**src/rtl/xclock_set_ctrl.sv**
```systemverilog
// Time-setting controller for the BCD clock core (8 nibbles, addr 0..7).
// Turns four debounced button levels into freeze / select / inc-dec / resume
// write sequences on the core's en/load/addr/d bus, and drives a blink mask.
// Optional build macro: XSET_AUTOREP_EN enables hold-to-repeat on inc/dec.
module xclock_set_ctrl #(
    parameter int unsigned REP_DLY = 25_000_000,
    parameter int unsigned REP_PER = 5_000_000
) (
    input  logic        clk,
    input  logic        reset_n,
    input  logic        btn_mode,
    input  logic        btn_next,
    input  logic        btn_inc,
    input  logic        btn_dec,
    input  logic [31:0] q,
    input  logic        p_secflash,
    output logic        clk_en,
    output logic        load,
    output logic [3:0]  addr,
    output logic [3:0]  d,
    output logic        editing,
    output logic [7:0]  blink_mask
);

    typedef enum logic [2:0] {
        RUN, EDIT, CALC, WR, FIX, SETTLE, CLR0, CLR1
    } state_t;

    state_t      state, state_nxt;
    logic [2:0]  sel, sel_nxt;
    logic        op_dec, op_dec_nxt;
    logic [3:0]  addr_nxt, d_nxt;

    logic btn_mode_q, btn_next_q, btn_inc_q, btn_dec_q;
    logic ev_mode, ev_next, ev_inc, ev_dec;
    logic rep_inc, rep_dec;
    logic take_mode, take_next, take_inc, take_dec;

    logic [3:0] cur, max_val, calc_val;

    // Previous button levels for rising-edge detection
    always_ff @(posedge clk or negedge reset_n) begin
        if (!reset_n) begin
            btn_mode_q <= 1'b0;
            btn_next_q <= 1'b0;
            btn_inc_q  <= 1'b0;
            btn_dec_q  <= 1'b0;
        end else begin
            btn_mode_q <= btn_mode;
            btn_next_q <= btn_next;
            btn_inc_q  <= btn_inc;
            btn_dec_q  <= btn_dec;
        end
    end

    assign ev_mode = btn_mode & ~btn_mode_q;
    assign ev_next = btn_next & ~btn_next_q;
    assign ev_inc  = btn_inc  & ~btn_inc_q;
    assign ev_dec  = btn_dec  & ~btn_dec_q;

`ifdef XSET_AUTOREP_EN
    localparam int unsigned REP_MAX = (REP_DLY > REP_PER) ? REP_DLY : REP_PER;
    localparam int unsigned CW      = $clog2(REP_MAX + 1);

    logic [CW-1:0] rep_cnt;
    logic          rep_armed;
    logic          rep_hit, rep_clr, rep_fire;

    // Counter keeps running through CALC/WR/SETTLE so the repeat period is
    // measured from the button, not from the return to EDIT.
    assign rep_hit  = rep_armed ? (rep_cnt == CW'(REP_PER)) : (rep_cnt == CW'(REP_DLY));
    assign rep_clr  = ~(btn_inc | btn_dec) | ev_mode | ev_next |
                      (state == RUN) | (state == CLR0) | (state == CLR1);
    assign rep_fire = rep_hit & ~rep_clr & ~(ev_inc | ev_dec) & (state == EDIT);
    assign rep_inc  = rep_fire & btn_inc;
    assign rep_dec  = rep_fire & ~btn_inc & btn_dec;

    // Hold-time counter: first repeat after REP_DLY, then every REP_PER
    always_ff @(posedge clk or negedge reset_n) begin
        if (!reset_n) begin
            rep_cnt   <= '0;
            rep_armed <= 1'b0;
        end else if (rep_clr) begin
            rep_cnt   <= '0;
            rep_armed <= 1'b0;
        end else if (ev_inc | ev_dec) begin
            rep_cnt   <= CW'(1);
            rep_armed <= 1'b0;
        end else if (rep_hit) begin
            rep_cnt   <= CW'(1);
            rep_armed <= 1'b1;
        end else begin
            rep_cnt   <= rep_cnt + CW'(1);
        end
    end
`else
    // Parameters stay referenced so the port/parameter list is build-invariant
    localparam bit REP_NONE = (REP_DLY == 0) && (REP_PER == 0);
    assign rep_inc = REP_NONE & 1'b0;
    assign rep_dec = REP_NONE & 1'b0;
`endif

    assign take_mode = ev_mode;
    assign take_next = ~ev_mode & ev_next;
    assign take_inc  = ~ev_mode & ~ev_next & (ev_inc | rep_inc);
    assign take_dec  = ~ev_mode & ~ev_next & ~(ev_inc | rep_inc) & (ev_dec | rep_dec);

    assign cur = q[{sel, 2'b00} +: 4];

    // Per-digit BCD upper limit and the wrapped inc/dec result
    always_comb begin
        max_val = 4'd9;
        case (sel)
            3'd3, 3'd5: max_val = 4'd5;
            3'd6:       max_val = (q[31:28] == 4'd2) ? 4'd3 : 4'd9;
            3'd7:       max_val = 4'd2;
            default:    max_val = 4'd9;
        endcase
        if (op_dec)
            calc_val = ((cur == 4'd0) || (cur > max_val)) ? max_val : cur - 4'd1;
        else
            calc_val = (cur >= max_val) ? 4'd0 : cur + 4'd1;
    end

    // State, selected digit and write-bus registers
    always_ff @(posedge clk or negedge reset_n) begin
        if (!reset_n) begin
            state  <= RUN;
            sel    <= 3'd7;
            op_dec <= 1'b0;
            addr   <= '0;
            d      <= '0;
        end else begin
            state  <= state_nxt;
            sel    <= sel_nxt;
            op_dec <= op_dec_nxt;
            addr   <= addr_nxt;
            d      <= d_nxt;
        end
    end

    // Next-state logic; addr/d are set one state ahead of the load pulse
    always_comb begin
        state_nxt  = state;
        sel_nxt    = sel;
        op_dec_nxt = op_dec;
        addr_nxt   = addr;
        d_nxt      = d;
        case (state)
            RUN: begin
                if (ev_mode) begin
                    state_nxt = EDIT;
                    sel_nxt   = 3'd7;
                end
            end
            EDIT: begin
                if (take_mode) begin
                    state_nxt = CLR0;
                    addr_nxt  = 4'd0;
                    d_nxt     = 4'd0;
                end else if (take_next) begin
                    sel_nxt = (sel == 3'd2) ? 3'd7 : sel - 3'd1;
                end else if (take_inc) begin
                    state_nxt  = CALC;
                    op_dec_nxt = 1'b0;
                end else if (take_dec) begin
                    state_nxt  = CALC;
                    op_dec_nxt = 1'b1;
                end
            end
            CALC: begin
                state_nxt = WR;
                addr_nxt  = {1'b0, sel};
                d_nxt     = calc_val;
            end
            WR: begin
                if ((sel == 3'd7) && (d == 4'd2) && (q[27:24] > 4'd3)) begin
                    state_nxt = FIX;
                    addr_nxt  = 4'd6;
                    d_nxt     = 4'd3;
                end else begin
                    state_nxt = SETTLE;
                end
            end
            FIX:    state_nxt = SETTLE;
            SETTLE: state_nxt = EDIT;
            CLR0: begin
                state_nxt = CLR1;
                addr_nxt  = 4'd1;
                d_nxt     = 4'd0;
            end
            CLR1:    state_nxt = RUN;
            default: state_nxt = RUN;
        endcase
    end

    assign clk_en     = (state == RUN);
    assign load       = (state == WR) || (state == FIX) || (state == CLR0) || (state == CLR1);
    assign editing    = (state != RUN);
    assign blink_mask = editing ? ((8'b1 << sel) & {8{p_secflash}}) : 8'h00;

endmodule

```
**config.mk**
```make
export PLATFORM = asap7
export DESIGN_NAME = xclock_set_ctrl
export DESIGN_NICKNAME = d
export VERILOG_FILES = /design/src/rtl/xclock_set_ctrl.sv
export SDC_FILE = /design/constraint.sdc
export NUM_CORES = 1
export LEC_CHECK = 0
export BUFFER_PORTS_ARGS = -buffer_cell BUFx2_ASAP7_75t_R
export CORE_MARGIN = 2
export CORE_UTILIZATION = 53
export CORNER = TC
export DETAILED_ROUTE_END_ITERATION = 16
export PLACE_DENSITY = 0.79
export SETUP_SLACK_MARGIN = 50.0
export SLEW_MARGIN = 20
export SYNTH_ARGS = -nofsm -noshare
export SYNTH_HDL_FRONTEND = slang
export SYNTH_SLANG_ARGS = --single-unit
```
**constraint.sdc**
```tcl
# times in ps, capacitances in fF
create_clock -name clk -period 400 [get_ports clk]
set_input_delay 80 -clock clk [delete_from_list [all_inputs] [get_ports clk]]
set_output_delay 80 -clock clk [all_outputs]
set_load 1 [all_outputs]
```
== After elaboration in Yosys (flattened, before gate mapping) ==
Cells that the tools add are included.

* Register bits: 19
* Bits of input ports: 39
* Output and inout bits: 19

* $add $sub $neg: 3
* Magnitude comparators: 3
* Equality and inequality tests: 21
* Shift operators: 2
* Multiplexer cells: 25
* Bitwise gates (word level): 18
* Reduce and logical (&&, ||, !) cells: 17

{| class="wikitable"
|+ Operators with widths
! kind !! count
|-
| one-hot mux 4 bit (4 select lines) || 2
|-
| indexed part select 32 x 6 -> 4 bit || 1
|-
| 2-to-1 mux 4 bit || 7
|-
| 2-to-1 mux 3 bit || 9
|-
| one-hot mux 3 bit (8 select lines) || 1
|-
| == test 3 bit, second input constant || 7
|-
| == test 3 x 2 -> 1 bit, second input constant || 4
|-
| one-hot mux 4 bit (3 select lines) || 1
|-
| bitwise AND 1 bit || 9
|-
| bitwise AND 8 bit || 1
|-
| == test 4 x 2 -> 1 bit, second input constant || 2
|-
| 2-to-1 mux 8 bit || 1
|-
| != test 2 bit, second input constant || 4
|-
| NOT 1 bit || 8
|-
| AND reduction 4 bit || 2
|-
| << shifter 1 x 3 -> 8 bit, first input constant || 1
|-
| one-hot mux 3 bit (2 select lines) || 1
|-
| AND reduction 3 bit || 2
|-
| adder 4 x 1 -> 4 bit, second input constant || 1
|-
| >= comparator 4 bit || 1
|-
| greater-than comparator 4 x 2 -> 1 bit, second input constant || 1
|-
| greater-than comparator 4 bit || 1
|-
| zero test 4 bit || 1
|-
| logical OR 1 bit || 4
|-
| other kinds (13) || 17
|}

== Logic depth before layout (Yosys ltp) ==
* Word-level depth: 11
* Depth in mapped cells: 11

== Worst setup path after synthesis ==
OpenSTA, ideal clock, no wires.

* Path kind: reg-to-reg
* Start: register sel[0]
* End: register d[2]
* Setup time: 8.7 ps
* Arrival time: 366.8 ps
* Required time: 391.3 ps
* Setup slack: 24.5 ps
* Cell stages (with the launch flop): 10
* Path buffers: 0
* Period minus slack after synthesis: 375.5 ps
* Cell sequence: DFFASRHQNx1 -> INVx2 -> AND2x2 -> OA211x2 -> OR3x1 -> AND3x1 -> OR2x2 -> AO21x1 -> OA211x2 -> AO221x1

* Cells in the longest elaborated chain, start to end: 8
* Elaborated cells on any way between the ends: 21

{| class="wikitable"
|+ Ends and longest elaborated chain
! what !! RTL line !! source
|-
| start, declared || 30 || <nowiki>logic [2:0] sel, sel_nxt;</nowiki>
|-
| start signal, assigned || 135 || <nowiki>sel <= sel_nxt;</nowiki>
|-
| parallel branches: the longest is 8 deep, another holds greater-than comparator 4 bit || - ||
|-
| end signal, assigned || 138 || <nowiki>d <= d_nxt;</nowiki>
|-
| end, declared || 20 || <nowiki>output logic [3:0] d,</nowiki>
|}

Several ways; the timed one is not identified.
A chain may end at the register's enable or synchronous reset.

== Final worst setup path ==
* Start: register sel[1]
* End: register d[3]

Same word-level chain as after synthesis.

==> out/metrics.cfg <==
[pwr]
seqPwrFrac_pct=13.4
power.static_leakage_nw=28.0
p_int_mw=0.368
p_sw_mw=0.303
comb_power_share_pct=81.7
peakVddDrop_mv=3.92
power_frac_clock_pct=4.9
switching_share_pct=45.1
power_density_nw_per_um2=19700

[global_route]
grt_most_used_layer=M3
grtUsagem4_pct=3.07
gr-total-overflow=0
grt_util_m2_pct=12.8
grt_util_m3_pct=13.1
grt_max_degree=19
track_usage_pct=6.43
grt_pass1_vias=2137
grt_first_pass_wirelength_um=1020

[worst_setup_path]
worst-r2r-cell-count=11
worstPathArrival_ps=407
r2r-start=sel[1]
required_ps=431
r2r_slack_ps=24
cp_top_family=compound AO/OA/AOI/OAI gates
cp_cell_sequence=BUFx10 -> NAND2x2 -> OA211x2 -> AO221x1 -> OR3x1 -> AND4x2 -> AO21x2 -> BUFx6f -> NAND2x1 -> AO221x1 -> AO22x1
crit_type=reg2reg
critPathBufInv=2
crit_slowest_cell=DFFASRHQNx1
start_kind=flip-flop
cpMostUsedCell=AO221x1
max_stage_delay_ps=74
r2r_end=d[3]
critPathMaxFanout=7
cp-end-kind=flip-flop

[cts]
cts.sinks=18
cts_buffers=3
htree_levels=1
root_buffer=BUFx2
tritoncts=done
insertion_delay_ps=46
path_clk_slew_ps=33
cts.path.max_buffers=2

[sta]
report.final.slew_viol_count=0
rsz0062_at_grt=true
tns_ps=0
slew-limit-headroom_pct=73.5
max_freq_mhz=2660
fin_crit_sh_pct=94.1
fin_worst_skew_ps=4.08
setup_viol_count_final=0
tightest_slew_ps=84.7
final_hold_viol_count=0
min_period_ps=376

[yosys]
async_flop_share_pct=100
synth.most_common_cell=NAND2x1
yosys_register_bits=18
avgSynthCellArea_um2=0.121
synthCells=212
synthTopCellsByCount=NAND2x1, INVx1, DFFASRHQNx1
netlist.area_leader.share_pct=26.6
synthesis.area_um2=25.6
yosys_warnings=1
seq_area_frac_synth_pct=26.6
synth_top_area_cell=DFFASRHQNx1
synth_area_leaders=DFFASRHQNx1, NAND2x1, OA211x2, AOI21x1, OAI21x1
synth_ff_type=DFFASRHQNx1
netlist-cell-type-count=37

[min_path]
min_from=btn_dec
hp-class=in2reg
whs_endpoint=btn_dec_q
whs_path_depth=1

[job]
max-cap-violations=0

[finish]
diodes=0
nNetsFinal=342
fillerInstances=287
fin_util_pct=73.5
finalInstanceArea_um2=34.0
area_growth_pct=32.8
drive_gt1_share_pct=47.4

[place]
port_buffers=56
hpwl_um=506
gp_congestion=0.531
place_area_um2=31.0

[drt]
drc_errors=0
firstDrtPassIters=3
drt_iter0_drc=39
post_drt_via_cell_ratio=6.43
totalWireLength_um=653
wl_per_cell_um=1.86
detailroute.via_count=2264
antenna_left=0

[run_status]
status=completed

[die]
die_y_um=11.0
die_area_um2=120
core_um2=46.3
rows=25
die_x_um=11.0
start_util_pct=55.3
ios=58

==> power groups by stage <==
stage | sequential, mW | combinational (mW) | clock (mW)
floorplan | 0.0895 | 0.418 | 0
global placement | 0.101 | 0.448 | 0
detailed placement | 0.101 | 0.451 | 0
CTS | 0.0905 | 0.537 | 0.0330
global route | 0.0910 | 0.569 | 0.0350
finish | 0.0898 | 0.548 | 0.0331
==> area by class of cell <==
cell class / count / area (µm²) / area share [%]
Inverter: 25 / 1.25 / 3.69
Clock buffer: 4 / 0.394 / 1.16
Tap cell: 50 / 1.46 / 4.29
Sequential cell: 18 / 6.82 / 20.1
Tie cell: 19 / 0.831 / 2.44
Timing Repair Buffer: 81 / 6.65 / 19.5
Multi-Input combinational cell: 155 / 16.6 / 48.8
==> metrics by stage <==
step / power (mW) / hold WS [ps] / setup slack [ps] / instances
after global placement: 0.548 / 56.8 / 9.16 / 327
after global routing: 0.695 / 27.2 / 16.0 / 352
after floorplan: 0.507 / 53.3 / 29.9 / 229
after detailed placement: 0.552 / 57.4 / 2.08 / 327
final: 0.670 / 29.7 / 23.5 / 352
after CTS: 0.660 / 31.0 / 29.3 / 350
==> state kept, by name (all words and copies together) (netlist names) <==
name and count:
btn_dec_q 1, state 3, btn_mode_q 1, addr 3
btn_inc_q 1, op_dec 1, btn_next_q 1, sel 3
d 4
==> placed cells by master (no fill, tap or decap), drive strengths merged <==
master,n
XNOR2,4
BUF,85
NAND3,1
AO22,2
OA21,8
AND2,13
AO32,4
DFFASRHQN,18
AO33,1
AOI21,12
XOR2,1
NOR3,1
OR2,7
TIELO,1
NOR2,11
OA211,13
OAI21,11
MAJ,1
AND3,14
INV,25
AND4,4
AOI211,1
NAND2,25
AO31,1
OR3,6
AO221,4
TIEHI,18
AO21,10
==> routing by layer <==
metal	wire, µm	part of all wire (%)
M2	222	34
M3	320	49
M4	74	11
M5	36	5.5
M6	0	0
M7	0	0
==> how the worst max path moves through the flow <==
| stage | cells past startpoint | to | slack, ps | start |
|---|---|---|---|---|
| finish | 11 | d[3] | 24 | sel[1] |
| global route | 12 | d[1] | 16 | sel[1] |
| CTS | 11 | d[3] | 29 | sel[1] |
| detailed placement | 9 | d[2] | 2 | sel[2] |
| global placement | 9 | d[2] | 9 | sel[2] |
| floorplan | 9 | d[2] | 30 | sel[0] |
==> worst register-to-register path, stage delays in order (launching register included) <==
cell         delay, ps
DFFASRHQNx1         74
BUFx10              35
NAND2x2             10
OA211x2             34
AO221x1             40
OR3x1               36
AND4x2              26
AO21x2              31
BUFx6f              19
NAND2x1              9
AO221x1             24
AO22x1              22
==> what timing repair did <==
action,CTS,global route
gates resized for setup,8,2
setup buffers,17,2
cloned,2,0
hold buffers,0,0
pin swaps,15,4
setup endpoints to repair,11,11
==> kinds of logic (layout without fill, tap and decap cells) <==
| family | after synthesis | in the layout | synth area share [%] |
|---|---|---|---|
| AO/OA/AOI/OAI | 67 | 67 | 30.3 |
| XOR/XNOR | 5 | 5 | 3.19 |
| adder cells (fa/ha/maj) | 1 | 1 | 0.512 |
| buffers and inverters | 37 | 110 | 9.90 |
| flip-flops | 18 | 18 | 26.6 |
| other | 2 | 19 | 0.341 |
| AND/OR/NAND/NOR | 82 | 82 | 29.1 |
(Power assumes the default switching activity.)
